File: src/rtl/finger_input_conditioner.sv
// finger_input_conditioner
// Synchronises and debounces four raw finger switches. A nonzero debounced
// pattern that stays unchanged for HOLD_CYCLES cycles is committed to
// {a_q,b_q,c_q,d_q}, and commit pulses once. After a commit, all fingers
// must be released before the next commit can happen.
module finger_input_conditioner #(
    parameter int unsigned DB_CYCLES   = 50000,
    parameter int unsigned HOLD_CYCLES = 25000000
) (
    input  logic       clk,
    input  logic       reset,
    input  logic       a,
    input  logic       b,
    input  logic       c,
    input  logic       d,
    output logic       a_q,
    output logic       b_q,
    output logic       c_q,
    output logic       d_q,
    output logic [3:0] stable,
    output logic       commit,
    output logic       busy
);

    localparam int unsigned DW = $clog2(DB_CYCLES);
    localparam int unsigned HW = $clog2(HOLD_CYCLES + 1);
    localparam logic [DW-1:0] DB_LAST   = DW'(DB_CYCLES - 1);
    localparam logic [HW-1:0] HOLD_LAST = HW'(HOLD_CYCLES - 1);

    typedef enum logic [1:0] {
        IDLE,
        HOLD,
        COMMIT,
        WAIT_REL
    } state_t;

    logic [3:0]    sync1_q, sync1_d;
    logic [3:0]    sync2_q, sync2_d;
    logic [3:0]    cand_q, cand_d;
    logic [DW-1:0] dcnt_q, dcnt_d;
    logic [3:0]    stable_q, stable_d;
    logic [3:0]    stable_prev_q, stable_prev_d;
    state_t        state_q, state_d;
    logic [HW-1:0] hcnt_q, hcnt_d;
    logic [3:0]    pat_q, pat_d;

    // Two-flop synchroniser on the raw switch vector {a,b,c,d}
    always_comb begin
        sync1_d = {a, b, c, d};
        sync2_d = sync1_q;
    end

    // Debounce: the candidate must match the synchronised input for
    // DB_CYCLES consecutive compares before it becomes the stable value
    always_comb begin
        cand_d        = cand_q;
        dcnt_d        = dcnt_q;
        stable_d      = stable_q;
        stable_prev_d = stable_q;
        if (sync2_q != cand_q) begin
            cand_d = sync2_q;
            dcnt_d = '0;
        end else if (dcnt_q != DB_LAST) begin
            dcnt_d = dcnt_q + DW'(1);
        end else begin
            stable_d = cand_q;
        end
    end

    // Hold/commit FSM: next state, hold counter, committed pattern, Moore outputs
    always_comb begin
        state_d = state_q;
        hcnt_d  = hcnt_q;
        pat_d   = pat_q;
        commit  = 1'b0;
        busy    = (state_q != IDLE);
        case (state_q)
            IDLE: begin
                if (stable_q != '0) begin
                    state_d = HOLD;
                    hcnt_d  = '0;
                end
            end
            HOLD: begin
                // stable_prev_q lags stable_q by one cycle, so a mismatch means
                // the debounced pattern changed on the previous edge
                if (stable_q == '0) begin
                    state_d = IDLE;
                end else if (stable_q != stable_prev_q) begin
                    hcnt_d = '0;
                end else if (hcnt_q == HOLD_LAST) begin
                    state_d = COMMIT;
                    pat_d   = stable_q;
                end else begin
                    hcnt_d = hcnt_q + HW'(1);
                end
            end
            COMMIT: begin
                commit  = 1'b1;
                state_d = WAIT_REL;
            end
            WAIT_REL: begin
                if (stable_q == '0) begin
                    state_d = IDLE;
                end
            end
            default: begin
                state_d = IDLE;
            end
        endcase
    end

    // State registers with synchronous active-high reset
    always_ff @(posedge clk) begin
        if (reset) begin
            sync1_q       <= '0;
            sync2_q       <= '0;
            cand_q        <= '0;
            dcnt_q        <= '0;
            stable_q      <= '0;
            stable_prev_q <= '0;
            state_q       <= IDLE;
            hcnt_q        <= '0;
            pat_q         <= '0;
        end else begin
            sync1_q       <= sync1_d;
            sync2_q       <= sync2_d;
            cand_q        <= cand_d;
            dcnt_q        <= dcnt_d;
            stable_q      <= stable_d;
            stable_prev_q <= stable_prev_d;
            state_q       <= state_d;
            hcnt_q        <= hcnt_d;
            pat_q         <= pat_d;
        end
    end

    assign stable                 = stable_q;
    assign {a_q, b_q, c_q, d_q}   = pat_q;

endmodule

File: config.mk
export PLATFORM = asap7
export DESIGN_NAME = finger_input_conditioner
export DESIGN_NICKNAME = d
export VERILOG_FILES = /design/src/rtl/finger_input_conditioner.sv
export SDC_FILE = /design/constraint.sdc
export NUM_CORES = 1
export LEC_CHECK = 0
export BUFFER_PORTS_ARGS = -buffer_cell BUFx2_ASAP7_75t_R
export CAP_MARGIN = 20
export CORE_ASPECT_RATIO = 0.75
export CORE_UTILIZATION = 55
export CORNER = BC
export CTS_CLUSTER_DIAMETER = 50
export DETAILED_ROUTE_END_ITERATION = 8
export PLACE_DENSITY_LB_ADDON = 0.2
export RECOVER_POWER = 50
export SYNTH_ARGS = -nofsm -noshare
export SYNTH_HDL_FRONTEND = slang
export SYNTH_SLANG_ARGS = --single-unit
File: constraint.sdc
# times in ps, capacitances in fF
create_clock -name clk -period 765 [get_ports clk]
set_clock_uncertainty 20 [all_clocks]
set_input_delay 114.75 -clock clk [delete_from_list [all_inputs] [get_ports clk]]
set_output_delay 114.75 -clock clk [all_outputs]
set_load 2 [all_outputs]
After elaboration in Yosys (flattened, before gate mapping)
Index checks and enable logic that the tools add are counted.
{"block": "totals", "register_bits": 67, "input_bits": 6, "output_inout_bits": 10, "elab_cells": 50}
{"block": "op_classes", "addsub": 2, "eq_ne": 13, "mux": 12, "bitwise_logic": 4, "reduce_logical": 10}
{"op": "25-bit 2-to-1 mux", "n": 4}
{"op": "25-bit one-hot mux with 2 select lines", "n": 1}
{"op": "25-bit by 1-bit adder with 25-bit output, second input constant", "n": 1}
{"op": "25-bit equality test, second input constant", "n": 1}
{"op": "16-bit by 1-bit adder with 16-bit output, second input constant", "n": 1}
{"op": "16-bit inequality test, second input constant", "n": 1}
{"op": "4-bit AND reduction", "n": 3}
{"op": "2-bit 2-to-1 mux", "n": 5}
{"op": "3-bit inequality test, second input constant", "n": 3}
{"op": "4-bit inequality test", "n": 2}
{"op": "2-bit one-hot mux with 4 select lines", "n": 1}
{"op": "2-bit inequality test, second input constant", "n": 3}
{"op": "2-bit equality test, second input constant", "n": 2}
{"op": "4-bit zero test", "n": 1}
{"op": "1-bit NOT", "n": 4}
{"op": "2-bit nonzero test", "n": 2}
{"op": "4-bit nonzero test", "n": 1}
{"op": "2-bit by 1-bit equality test with 1-bit output, second input constant", "n": 1}
{"op": "2-bit zero test", "n": 1}
{"op": "2-bit AND reduction", "n": 1}
{"op": "2-bit OR reduction", "n": 1}
{"op": "1-bit 2-to-1 mux", "n": 1}

Logic depth before layout (Yosys ltp)
Gate-level depths: netlist (run 1).
{"block": "depth", "ltp_word": 5, "mapped_depth": 8, "mapped_depth_nobuf": 6}

Least setup slack after synthesis (run 1)
Ideal clock, no wire load.
{"block": "synth_timing", "path_kind": "reg-to-reg", "startpoint": "register hcnt_q[0]", "endpoint": "register hcnt_q[16]", "setup_time_ps": 15.0, "t_arrival_ps": 243.1, "slack_ps": 486.9, "stages_incl_launch_ff": 9, "path_buffers": 2, "cell_sequence": "DFFHQNx1 OR4x1 BUFx3 OR5x1 OR4x1 BUFx6f OR3x1 XOR2x2 AND2x2"}
{"block": "synth_via", "elab_chain_cells": 5, "word_cells_on_any_way": 8, "cone_classes": "1 x add/sub; 2 x eq/ne; 4 x mux; 1 x reduce/logical"}
{"element": "start, declared", "line_no": "44", "text": "logic [HW-1:0] hcnt_q, hcnt_d;"}
{"element": "start signal, assigned", "line_no": "133", "text": "hcnt_q <= hcnt_d;"}
{"element": "25-bit by 1-bit adder with 25-bit output", "line_no": "95", "text": "hcnt_d = hcnt_q + HW'(1);"}
{"element": "25-bit 2-to-1 mux", "line_no": "91", "text": "end else if (hcnt_q == HOLD_LAST) begin"}
{"element": "25-bit 2-to-1 mux", "line_no": "89", "text": "end else if (stable_q != stable_prev_q) begin"}
{"element": "25-bit 2-to-1 mux", "line_no": "87", "text": "if (stable_q == '0) begin"}
{"element": "25-bit one-hot mux with 2 select lines", "line_no": "77", "text": "case (state_q)"}
Several ways; a longest one is shown, not always the timed one. The select of a mux whose other input is x is not followed.
A chain may end at the register's enable or synchronous reset.

Worst setup path after layout (run 1)
{"block": "layout_timing", "startpoint": "register hcnt_q[0]", "endpoint": "register hcnt_q[19]"}
Same word-level chain as after synthesis.

==> results of run 1 <==
[final cells by class]
class	instances	area share, %
multi-input combinational	230	48.31
timing repair buffer	15	2.237
clock inverter	2	0.3579
tap	56	3.340
inverter	30	2.684
clock buffer	13	3.102
sequential	67	39.96
[path summary, 6_finish.rpt]
| path | startpoint | end | slack [ps] | depth (start not counted) |
|---|---|---|---|---|
| max | hcnt_q[0]$_SDFFE_PP0P_ | hcnt_q[19]$_SDFFE_PP0P_ | 462 | 6 |
| min | sync1_q[3]$_SDFF_PP0_ | sync2_q[3]$_SDFF_PP0_ | 14 | 1 |
| max reg2reg | hcnt_q[0]$_SDFFE_PP0P_ | hcnt_q[19]$_SDFFE_PP0P_ | 462 | 6 |
| min reg2reg | sync1_q[3]$_SDFF_PP0_ | sync2_q[3]$_SDFF_PP0_ | 14 | 1 |
[placed cells by master, fill, tap and decap left out, types with 2 or more instances in the layout]
master	count
XNOR2x2_ASAP7_75t_R	5
OR3x1_ASAP7_75t_R	20
OA21x2_ASAP7_75t_R	7
BUFx2_ASAP7_75t_R	25
AND4x1_ASAP7_75t_R	5
DFFHQNx1_ASAP7_75t_R	67
NAND2x1_ASAP7_75t_R	30
AOI21x1_ASAP7_75t_R	7
OR5x1_ASAP7_75t_R	11
OR2x2_ASAP7_75t_R	10
AND5x1_ASAP7_75t_R	4
OAI21x1_ASAP7_75t_R	11
AND2x2_ASAP7_75t_R	13
AO32x1_ASAP7_75t_R	4
OA211x2_ASAP7_75t_R	13
XOR2x2_ASAP7_75t_R	13
NAND3x1_ASAP7_75t_R	2
OR4x1_ASAP7_75t_R	17
AND3x1_ASAP7_75t_R	20
NOR2x1_ASAP7_75t_R	23
AO21x1_ASAP7_75t_R	12
INVx1_ASAP7_75t_R	30
[worst max-delay path, delay by kind of cell, from the launching register on]
kind | cells | cell delay, ps
flip-flops | 1 | 52
AND/OR/NAND/NOR | 5 | 209
AO/OA/AOI/OAI | 1 | 6
[state kept, by name (all words and copies together), names as in the netlist]
name,count
sync2_q,4
sync1_q,4
pat_q,4
dcnt_q,16
stable,4
cand_q,4
hcnt_q,25
state_q,2
stable_prev_q,4
[synthesized netlist by cell type (7+ instances only)]
library cell           n  area share (%)
AND2x2_ASAP7_75t_R    13             2.5
AND3x1_ASAP7_75t_R    20             3.8
AO21x1_ASAP7_75t_R    12             2.3
AOI21x1_ASAP7_75t_R    7             1.8
BUFx2_ASAP7_75t_R     12             1.9
DFFHQNx1_ASAP7_75t_R  67              43
INVx1_ASAP7_75t_R     30             2.9
NAND2x1_ASAP7_75t_R   30             5.7
NOR2x1_ASAP7_75t_R    23             4.4
OA211x2_ASAP7_75t_R   13             3.3
OA21x2_ASAP7_75t_R     7             1.6
OAI21x1_ASAP7_75t_R   11             2.8
OR2x2_ASAP7_75t_R     10             1.9
OR3x1_ASAP7_75t_R     20             3.8
OR4x1_ASAP7_75t_R     17             3.8
OR5x1_ASAP7_75t_R     11             2.8
XOR2x2_ASAP7_75t_R    13             4.6
[cells by family after synthesis]
logic type	synth area share [%]
buffers and inverters	5.492
AOI/OAI and AO/OA	13.51
xor gates and xnor gates	6.322
DFF	42.78
and+or+nand+nor	31.90
[per-layer routing]
metal  track usage (%)  vias to the layer above  wire length, um
M7                   0                        -                0
M6                   0                        0                0
M5               2.082                        0               12
M4               3.921                       20               70
M3               13.07                      126              331
M2               19.76                     1685              331
M1                   -                     1219                -
[through the flow]
| step | instances | hold WS [ps] |
|---|---|---|
| after detailed placement | 398 | 13.54 |
| after floorplan | 342 | 12.84 |
| final | 413 | 14.44 |
| after global routing | 413 | 15.26 |
| after global placement | 398 | 13.30 |
| after CTS | 413 | 14.56 |
[power groups by stage]
stage / registers (W) / logic [W] / clock network [W]
global placement: 0.000139 / 0.00000806 / 0
floorplan: 0.000139 / 0.00000763 / 0
detailed placement: 0.000139 / 0.00000811 / 0
CTS: 0.000133 / 0.00000814 / 0.0000979
global route: 0.000134 / 0.00000850 / 0.000102
finish: 0.000133 / 0.00000807 / 0.0000969
==> impl_metrics.sql, run 1 <==
INSERT INTO impl_metrics (metric_group, metric, value, unit) VALUES
('power_and_ir_drop', 'internal_power', '0.0001842', 'W'),
('die', 'placeableCoreArea', '79.20', 'um^2'),
('status', 'status', 'finished clean', ''),
('worst_setup_path', 'critical_path_class', 'reg2reg', ''),
('die', 'num_rows', '28', ''),
('synth', 'post_synth_instance_area', '45.67', 'um^2'),
('synth', 'synth-seq-area-share', '42.78', '%'),
('timing', 'setup_viol_count_final', '0', ''),
('placement', 'preCtsSetupSlack', '415.9', 'ps'),
('worst_setup_path', 'cp-start-kind', 'flop', ''),
('hold_path', 'min_delay_worst_type', 'reg2reg', ''),
('routing', 'post_detailed_route_wirelength_per_cell', '1.804', 'um'),
('clocking', 'root_buffer', 'BUFx2_ASAP7_75t_R', ''),
('timing', 'tns', '0', 'ps'),
('placement', 'dp.final_hpwl', '534.2', 'um'),
('clocking', 'cts.reportedPaths.clkPinSlew', '25', 'ps'),
('clocking', 'cts_htree_levels', '3', ''),
('clocking', 'postCtsSetupBuffers', '0', ''),
('finish', 'finish.instance_area', '48.89', 'um^2'),
('synth', 'synthesized_nets', '348', ''),
('clocking', 'clock_tree.buffer_depth', '2', ''),
('finish', 'layout.core_utilization', '61.73', '%'),
('routing', 'final_antenna_net_count', '0', ''),
('finish', 'post_route_cells_drive_above_1_share', '26.05', '%'),
('worst_setup_path', 'critPathMostFrequentCell', 'OR4x1_ASAP7_75t_R', ''),
('timing', 'fin_crit_sh', '39.58', '%'),
('power_and_ir_drop', 'vdd_ir_drop_max', '2.062', 'mV'),
('global_route', 'grt_first_pass_wirelength', '1232', 'um'),
('timing', 'timing_worst_slew_pin_value', '90.70', 'ps'),
('timing', 'finalHoldViolCount', '0', ''),
('die', 'chip_height', '9.891', 'um'),
('timing', 'final_setup_margin', '462.2', 'ps'),
('finish', 'multi_input_area', '23.62', 'um^2'),
('power_and_ir_drop', 'power.net_switching', '0.00005413', 'W'),
('worst_setup_path', 'cp_data_required_time', '781', 'ps'),
('placement', 'numPortBuffers', '15', ''),
('timing', 'slew_violations', '0', ''),
('worst_setup_path', 'crit_path_max_incr_delay', '52', 'ps'),
('routing', 'drt_iter0_drc', '89', ''),
('synth', 'count_of_distinct_cell_types_in_the_synthesized_netlist', '27', ''),
('worst_setup_path', 'crit_arrival', '318', 'ps'),
('die', 'initial_utilization', '57.66', '%'),
('routing', 'avgViaCountPerCell', '7.385', ''),
('clocking', 'cts.repair.resized', '0', ''),
('routing', 'detailroute.via_count', '3050', ''),
('synth', 'netlist_instances', '342', ''),
('worst_setup_path', 'cp_max_fo', '10', ''),
('finish', 'filler_cell_count', '433', ''),
('power_and_ir_drop', 'p_sw_share', '22.71', '%'),
('global_route', 'remaining_global_route_overflow', '0', ''),
('die', 'fp.dieW', '12.52', 'um'),
('worst_setup_path', 'end_kind', 'flop', ''),
('clocking', 'total_of_hold_buffers_inserted_after_clock_tree_synthesis', '0', ''),
('routing', 'detail_route.drc_violations', '0', ''),
('routing', 'drt-pass1-iter-count', '4', ''),
('die', 'fp.dieArea', '123.8', 'um^2'),
('clocking', 'cts-buffers-inserted', '9', ''),
('synth', 'synth_top_flop_cell', 'DFFHQNx1_ASAP7_75t_R', ''),
('timing', 'worst_rel_slew_slack', '71.65', '%'),
('global_route', 'number_of_global_route_vias_before_repair', '2720', ''),
('synth', 'count_of_state_elements_after_synthesis', '67', ''),
('synth', 'proportion_of_synthesized_flip_flops_having_asynchronous_set_or_reset', '0', '%'),
('clocking', 'clk-insertion-delay-late', '47', 'ps'),
('power_and_ir_drop', 'share_clk_of_total_power', '40.6', '%'),
('worst_setup_path', 'path_cells', 'OR4x1 -> OR5x1 -> OR4x1 -> OR4x1 -> OR3x1 -> OAI21x1', ''),
('finish', 'area_added_between_synthesis_and_finish', '7.055', '%'),
('power_and_ir_drop', 'power', '0.0002383', 'W'),
('global_route', 'grt_max_degree', '21', ''),
('timing', 'rsz_0062_raised_after_global_routing', 'false', ''),
('placement', 'postPlaceCellArea', '47.20', 'um^2'),
('global_route', 'gr-usage-all-layers', '7.825', '%');
No activity file was read; power rests on OpenSTA's default activity.
==> run 2, diff against run 1 <==
==> constraint.sdc (replaced) <==
# times in ps, capacitances in fF
create_clock -name clk -period 255 [get_ports clk]
set_clock_uncertainty 20 [all_clocks]
set_input_delay 38.25 -clock clk [delete_from_list [all_inputs] [get_ports clk]]
set_output_delay 38.25 -clock clk [all_outputs]
set_load 2 [all_outputs]
==> run 2 against run 1 <==
Net effect:
- sequential cell count is the same
- design area grew 8.5%
- via count grew 5.1%
- register-to-register slack lost 460 ps
- sequential power grew to 3.0 times the previous value
- fmax grew 21%
==> impl_metrics.sql, run 2 (synthesis gave the netlist of run 1 again) <==
INSERT INTO impl_metrics (metric_group, metric, value, unit) VALUES
('power_and_ir_drop', 'comb_power_share', '4.2', '%'),
('worst_setup_path', 'cp-start-kind', 'flop', ''),
('placement', 'postPlaceCellArea', '50.33', 'um^2'),
('global_route', 'grt_first_pass_wirelength', '1286', 'um'),
('placement', 'gp_congestion', '0.5413', ''),
('clocking', 'clock_tree.buffer_depth', '2', ''),
('worst_setup_path', 'r2r_setup_slack', '4', 'ps'),
('power_and_ir_drop', 'power.net_switching', '0.0001845', 'W'),
('placement', 'dp.final_hpwl', '580.7', 'um'),
('timing', 'fin_crit_sh', '98.45', '%'),
('routing', 'detail_route.drc_violations', '0', ''),
('hold_path', 'hold-path-cell-count', '4', ''),
('power_and_ir_drop', 'internal_power', '0.0005373', 'W'),
('routing', 'post_detailed_route_wirelength_per_cell', '1.721', 'um'),
('global_route', 'number_of_global_route_vias_before_repair', '2936', ''),
('finish', 'post_route_cells_drive_above_1_share', '35.24', '%'),
('timing', 'setup_viol_count_final', '0', ''),
('finish', 'top_regs', 'hcnt_q (25), dcnt_q (16)', ''),
('routing', 'drt-pass1-iter-count', '4', ''),
('worst_setup_path', 'rr_worst_depth', '7', ''),
('clocking', 'cts_tree', 'built', ''),
('routing', 'avgViaCountPerCell', '6.985', ''),
('worst_setup_path', 'regToRegStartpoint', 'hcnt_q[0]$_SDFFE_PP0P_', ''),
('clocking', 'clk-insertion-delay-late', '49', 'ps'),
('placement', 'numPortBuffers', '15', ''),
('clocking', 'cts.sink_count', '67', ''),
('finish', 'final-instance-count-excl-fill', '459', ''),
('routing', 'drt_iter0_drc', '59', ''),
('power_and_ir_drop', 'vdd_ir_drop_max', '5.813', 'mV'),
('timing', 'rsz_0062_raised_after_global_routing', 'false', ''),
('power_and_ir_drop', 'sequentialPowerShare', '55.5', '%'),
('die', 'num_rows', '28', ''),
('die', 'chip_height', '9.891', 'um'),
('global_route', 'remaining_global_route_overflow', '0', ''),
('finish', 'num_antenna_cells', '0', ''),
('routing', 'detailroute.via_count', '3206', ''),
('die', 'placeableCoreArea', '79.20', 'um^2'),
('hold_path', 'whs_endpoint', 'sync1_q[0]$_SDFF_PP0_', ''),
('clocking', 'cts.reportedPaths.clkPinSlew', '28', 'ps'),
('power_and_ir_drop', 'power', '0.0007218', 'W'),
('routing', 'drt-total-wl', '790', 'um'),
('finish', 'layout.core_utilization', '66.96', '%'),
('power_and_ir_drop', 'power_leakage', '35.32', 'nW'),
('hold_path', 'min_delay_worst_type', 'in2reg', ''),
('finish', 'filler_cell_count', '381', ''),
('worst_setup_path', 'reg_to_reg_critical_path_endpoint', 'hcnt_q[19]$_SDFFE_PP0P_', ''),
('finish', 'largest-register', 'hcnt_q', ''),
('worst_setup_path', 'cp_data_required_time', '271', 'ps'),
('finish', 'area_added_between_synthesis_and_finish', '16.12', '%'),
('timing', 'slew_violations', '0', ''),
('worst_setup_path', 'critical_path_class', 'reg2reg', ''),
('die', 'initial_utilization', '57.66', '%'),
('power_and_ir_drop', 'share_clk_of_total_power', '40.4', '%'),
('worst_setup_path', 'cp_max_fo', '6', ''),
('job', 'max_cap_violations', '0', ''),
('finish', 'finish.instance_area', '53.03', 'um^2'),
('die', 'fp.dieW', '12.52', 'um'),
('timing', 'final_period_minus_worst_setup_slack', '251.0', 'ps'),
('finish', 'layout.cells.most_common_list', 'DFFHQNx1_ASAP7_75t_R, BUFx2_ASAP7_75t_R, INVx1_ASAP7_75t_R, NAND2x1_ASAP7_75t_R, BUFx3_ASAP7_75t_R', ''),
('hold_path', 'hold_start', 'd', ''),
('power_and_ir_drop', 'powerDensity', '13610', 'mW/mm^2'),
('status', 'status', 'finished clean', ''),
('power_and_ir_drop', 'p_sw_share', '25.56', '%'),
('timing', 'finalHoldViolCount', '0', ''),
('clocking', 'cts_htree_levels', '3', ''),
('clocking', 'root_buffer', 'BUFx2_ASAP7_75t_R', ''),
('global_route', 'grt_max_degree', '17', ''),
('finish', 'max_reg_flops', '25', ''),
('worst_setup_path', 'crit_arrival', '267', 'ps'),
('worst_setup_path', 'end_kind', 'flop', ''),
('timing', 'max_freq', '3983', 'MHz'),
('finish', 'layout.cells.most_common', 'DFFHQNx1_ASAP7_75t_R', ''),
('die', 'fp.dieArea', '123.8', 'um^2'),
('clocking', 'cts-buffers-inserted', '9', ''),
('timing', 'worst_rel_slew_slack', '72.76', '%'),
('timing', 'timing_worst_slew_pin_value', '87.16', 'ps'),
('die', 'design.portCount', '16', ''),
('placement', 'placed_cells_incl_taps', '429', ''),
('finish', 'final_net_count', '404', ''),
('routing', 'final_antenna_net_count', '0', ''),
('global_route', 'gr-usage-all-layers', '8.008', '%');
[run 2: cell count changes in the layout (fill, tap and decap cells not counted), sizes merged]
cell,change
INV,+3
BUF,+43
[run 2: final cells by class]
type / count / area [um^2] / area share [%]
sequential: 67 / 19.54 / 36.84
tap: 56 / 1.633 / 3.079
clock buffer: 11 / 1.210 / 2.282
timing repair buffer: 60 / 4.841 / 9.128
clock inverter: 5 / 0.5103 / 0.9623
inverter: 30 / 1.312 / 2.475
multi-input combinational: 230 / 23.98 / 45.23
[run 2: worst max-delay path, stage by stage, from the launching register on]
cell and delay (ps):
DFFHQNx1_ASAP7_75t_R 42, OR4x1_ASAP7_75t_R 31, OR5x1_ASAP7_75t_R 36, OR4x1_ASAP7_75t_R 30
BUFx6f_ASAP7_75t_R 17, OR4x1_ASAP7_75t_R 31, OR3x1_ASAP7_75t_R 25, OAI21x1_ASAP7_75t_R 7
[run 2: metrics by stage]
| stage | setup TNS, ps | hold slack (ps) | setup WS [ps] |
|---|---|---|---|
| 2_1_floorplan | -83.47 | 12.84 | -19.60 |
| 3_3_place_gp | 0 | 13.02 | 8.154 |
| 3_5_place_dp | 0 | 13.70 | 3.725 |
| 4_1_cts | 0 | 0.6458 | 1.581 |
| 5_1_grt | 0 | 1.032 | 0.5018 |
| 6_report | 0 | 4.135 | 3.958 |
[run 2: worst max path at each step]
stage	start	endpoint
floorplan	hcnt_q[0]$_SDFFE_PP0P_	hcnt_q[16]$_SDFFE_PP0P_
global placement	hcnt_q[3]$_SDFFE_PP0P_	state_q[0]$_SDFFE_PP0P_
detailed placement	hcnt_q[3]$_SDFFE_PP0P_	hcnt_q[17]$_SDFFE_PP0P_
CTS	hcnt_q[3]$_SDFFE_PP0P_	hcnt_q[19]$_SDFFE_PP0P_
global route	hcnt_q[1]$_SDFFE_PP0P_	hcnt_q[19]$_SDFFE_PP0P_
finish	hcnt_q[0]$_SDFFE_PP0P_	hcnt_q[19]$_SDFFE_PP0P_
[run 2: power groups by stage]
stage	clock [W]	sequential (W)	combinational, W
after detailed placement	0	0.000416	0.0000260
final	0.000291	0.000400	0.0000300
after global routing	0.000306	0.000401	0.0000312
after CTS	0.000296	0.000400	0.0000290
after floorplan	0	0.000416	0.0000228
after global placement	0	0.000416	0.0000258
[run 2: routing by layer]
layer	part of all wire [%]	track usage, %	vias up	routed length, um
M1	-	-	1310	-
M2	42	18.96	1718	333
M3	48	14.93	161	376
M4	8.4	3.591	17	66
M5	1.6	1.780	0	13
M6	0	0	0	0
M7	0	0	-	0
[run 2: repair_timing]
item | in CTS | in global routing
hold buffers | 9 | 3
endpoints found under the setup margin | 0 | 1
gates resized for setup | 0 | 0
hold endpoints to repair | 14 | 3
setup buffers | 0 | 2
==> run 3, diff against run 2 <==
==> constraint.sdc (replaced) <==
# times in ps, capacitances in fF
create_clock -name clk -period 245 [get_ports clk]
set_clock_uncertainty 20 [all_clocks]
set_input_delay 36.75 -clock clk [delete_from_list [all_inputs] [get_ports clk]]
set_output_delay 36.75 -clock clk [all_outputs]
set_load 2 [all_outputs]
==> run 3 against run 2 <==
Net effect:
- the flow now finishes with violations (setup timing)
- global-route usage rose by 0.33 points
- sequential cell count did not move
- fmax rose by 1.7%
- critical path depth did not move
- largest power group unchanged
- design area rose by 2.7%
- cell count rose by 3.7%
==> impl_metrics.sql, run 3 (synthesis gave the netlist of run 1 again) <==
INSERT INTO impl_metrics (metric_group, metric, value, unit) VALUES
('timing', 'hold_ws', '2.816', 'ps'),
('worst_setup_path', 'cp_max_fo', '2', ''),
('timing', 'setup_viol_count_final', '2', ''),
('routing', 'drt-total-wl', '810', 'um'),
('worst_setup_path', 'crit_path_start', 'hcnt_q[0]$_SDFFE_PP0P_', ''),
('finish', 'largest-register', 'hcnt_q', ''),
('finish', 'top_regs', 'hcnt_q (25), dcnt_q (16)', ''),
('placement', 'gp_congestion', '0.5359', ''),
('clocking', 'cts_htree_levels', '3', ''),
('global_route', 'grt_max_degree', '20', ''),
('clocking', 'root_buffer', 'BUFx2_ASAP7_75t_R', ''),
('die', 'placeableCoreArea', '79.20', 'um^2'),
('finish', 'post_route_cells_drive_above_1_share', '38.10', '%'),
('clocking', 'cts.sink_count', '67', ''),
('timing', 'finalHoldViolCount', '0', ''),
('finish', 'final_net_count', '422', ''),
('routing', 'detail_route.drc_violations', '0', ''),
('timing', 'final_period_minus_worst_setup_slack', '246.9', 'ps'),
('worst_setup_path', 'r2r_setup_slack', '-2', 'ps'),
('power_and_ir_drop', 'power_leakage', '37.70', 'nW'),
('status', 'failed_checks', 'setup timing', ''),
('routing', 'post_detailed_route_wirelength_per_cell', '1.702', 'um'),
('worst_setup_path', 'end_kind', 'flop', ''),
('placement', 'postPlaceCellArea', '51.88', 'um^2'),
('power_and_ir_drop', 'internal_power', '0.0005472', 'W'),
('routing', 'final_antenna_net_count', '0', ''),
('worst_setup_path', 'critPathSlowestCell', 'DFFHQNx1_ASAP7_75t_R', ''),
('timing', 'fin_crit_sh', '100.8', '%'),
('timing', 'max_freq', '4051', 'MHz'),
('timing', 'worst_rel_slew_slack', '73.41', '%'),
('worst_setup_path', 'crit_arrival', '266', 'ps'),
('power_and_ir_drop', 'power', '0.0007324', 'W'),
('clocking', 'clock_tree.buffer_depth', '2', ''),
('worst_setup_path', 'worst-path-stages', '7', ''),
('finish', 'layout.cells.most_common', 'DFFHQNx1_ASAP7_75t_R', ''),
('die', 'num_rows', '28', ''),
('worst_setup_path', 'crit_path_max_incr_delay', '42', 'ps'),
('worst_setup_path', 'cp-start-kind', 'flop', ''),
('routing', 'drt_iter0_drc', '60', ''),
('die', 'fp.dieArea', '123.8', 'um^2'),
('die', 'initial_utilization', '57.66', '%'),
('routing', 'detailroute.via_count', '3346', ''),
('power_and_ir_drop', 'p_sw_share', '25.28', '%'),
('finish', 'num_antenna_cells', '0', ''),
('clocking', 'cts.reportedPaths.clkPinSlew', '27', 'ps'),
('power_and_ir_drop', 'vdd_ir_drop_max', '7.826', 'mV'),
('worst_setup_path', 'worstSetupEndpoint', 'hcnt_q[16]$_SDFFE_PP0P_', ''),
('placement', 'placed_cells_incl_taps', '446', ''),
('finish', 'max_reg_flops', '25', ''),
('worst_setup_path', 'critical_path_class', 'reg2reg', ''),
('routing', 'avgViaCountPerCell', '7.029', ''),
('global_route', 'gr-usage-all-layers', '8.334', '%'),
('power_and_ir_drop', 'sequentialPowerShare', '56.8', '%'),
('hold_path', 'min_delay_worst_type', 'in2reg', ''),
('placement', 'numPortBuffers', '15', ''),
('worst_setup_path', 'regToRegStartpoint', 'hcnt_q[0]$_SDFFE_PP0P_', ''),
('timing', 'final_setup_margin', '-1.881', 'ps'),
('worst_setup_path', 'critical-path-top-delay-family', 'simple AND/OR/NAND/NOR gates', ''),
('finish', 'layout.cells.most_common_list', 'DFFHQNx1_ASAP7_75t_R, BUFx3_ASAP7_75t_R, BUFx2_ASAP7_75t_R', ''),
('power_and_ir_drop', 'comb_power_share', '4.7', '%'),
('power_and_ir_drop', 'power.net_switching', '0.0001852', 'W'),
('job', 'max_cap_violations', '0', ''),
('global_route', 'grt_first_pass_wirelength', '1332', 'um'),
('worst_setup_path', 'path_cells', 'OR4x1 -> OR5x1 -> OR4x1 -> BUFx3 -> OR3x1 -> XOR2x2 -> AND2x2', ''),
('power_and_ir_drop', 'powerDensity', '13450', 'mW/mm^2'),
('status', 'status', 'finished with violations', ''),
('clocking', 'cts-buffers-inserted', '9', ''),
('worst_setup_path', 'cp_data_required_time', '265', 'ps'),
('placement', 'dp.final_hpwl', '583.9', 'um'),
('global_route', 'remaining_global_route_overflow', '0', ''),
('worst_setup_path', 'reg_to_reg_critical_path_endpoint', 'hcnt_q[16]$_SDFFE_PP0P_', ''),
('clocking', 'cts_tree', 'built', ''),
('timing', 'slew_violations', '0', ''),
('clocking', 'clk-insertion-delay-late', '48', 'ps'),
('global_route', 'number_of_global_route_vias_before_repair', '3073', ''),
('die', 'design.portCount', '16', ''),
('timing', 'timing_worst_slew_pin_value', '85.08', 'ps'),
('worst_setup_path', 'rr_worst_depth', '7', ''),
('placement', 'preCtsSetupSlack', '-1.193', 'ps'),
('power_and_ir_drop', 'share_clk_of_total_power', '38.5', '%'),
('routing', 'drt-pass1-iter-count', '4', ''),
('worst_setup_path', 'timing.critical_path.buf_inv', '1', ''),
('die', 'chip_height', '9.891', 'um'),
('finish', 'finish.instance_area', '54.46', 'um^2'),
('worst_setup_path', 'critPathMostFrequentCell', 'OR4x1_ASAP7_75t_R', ''),
('timing', 'rsz_0062_raised_after_global_routing', 'true', ''),
('finish', 'final-instance-count-excl-fill', '476', ''),
('die', 'fp.dieW', '12.52', 'um'),
('finish', 'filler_cell_count', '381', ''),
('finish', 'area_added_between_synthesis_and_finish', '19.25', '%');
-- run 3: cell types whose count changed in the layout (fill, tap and decap cells not counted), sizes merged --
cell and delta:
BUF +17
-- run 3: worst register-to-register path, stage delays in order (launching register included) --
cell and delay [ps]:
DFFHQNx1_ASAP7_75t_R 42, OR4x1_ASAP7_75t_R 31, OR5x1_ASAP7_75t_R 36, OR4x1_ASAP7_75t_R 32, BUFx3_ASAP7_75t_R 17, OR3x1_ASAP7_75t_R 23
XOR2x2_ASAP7_75t_R 25, AND2x2_ASAP7_75t_R 14
-- run 3: power by group through the flow --
stage               sequential (W)  combinational, W  clock (W)
global placement          0.000432         0.0000295          0
floorplan                 0.000433         0.0000239          0
CTS                       0.000416         0.0000335   0.000283
finish                    0.000416         0.0000343   0.000282
global route              0.000416         0.0000355   0.000296
detailed placement        0.000432         0.0000300          0
-- run 3: routing by layer --
| metal | GRT usage [%] | vias to the layer above | wire (um) |
|---|---|---|---|
| M7 | 0 | - | 0 |
| M6 | 0 | 0 | 0 |
| M5 | 1.948 | 0 | 13 |
| M4 | 3.427 | 21 | 83 |
| M3 | 16.03 | 191 | 391 |
| M2 | 19.36 | 1789 | 321 |
| M1 | - | 1345 | - |
-- run 3: final cells by class --
cell class,count,area [um^2],share of cell area [%]
repair buffers,78,6.459,11.86
flip-flops and latches,67,19.55,35.90
multi-input cells,230,23.98,44.04
clock buffers,10,1.094,2.008
well taps,56,1.633,2.999
clock inverters,5,0.4228,0.7764
inverters,30,1.312,2.410
-- run 3: repair_timing --
action	in CTS	in global routing
cloned	1	0
resized for setup	0	1
hold buffers	10	2
endpoints found under the setup margin	2	11
hold endpoints to repair	10	2
setup buffers	1	1
pin swaps	1	7
-- run 3: through the flow --
step	TNS, ps	utilization [%]
global placement	0	65.50
floorplan	-170.8	-
CTS	0	68.54
finish	-1.939	68.76
detailed placement	-1.193	65.50
global route	-10.22	68.76
-- run 3: how the worst min path moves through the flow --
stage                                     start                     to  slack, ps  cells after the start
after floorplan           sync1_q[0]$_SDFF_PP0_  sync2_q[0]$_SDFF_PP0_         13                      1
after global placement    sync1_q[0]$_SDFF_PP0_  sync2_q[0]$_SDFF_PP0_         13                      1
after detailed placement  sync1_q[1]$_SDFF_PP0_  sync2_q[1]$_SDFF_PP0_         14                      1
after CTS                                     d  sync1_q[0]$_SDFF_PP0_        0.1                      4
after global routing                          b  sync1_q[2]$_SDFF_PP0_       0.07                      4
final                                         a  sync1_q[3]$_SDFF_PP0_          3                      4
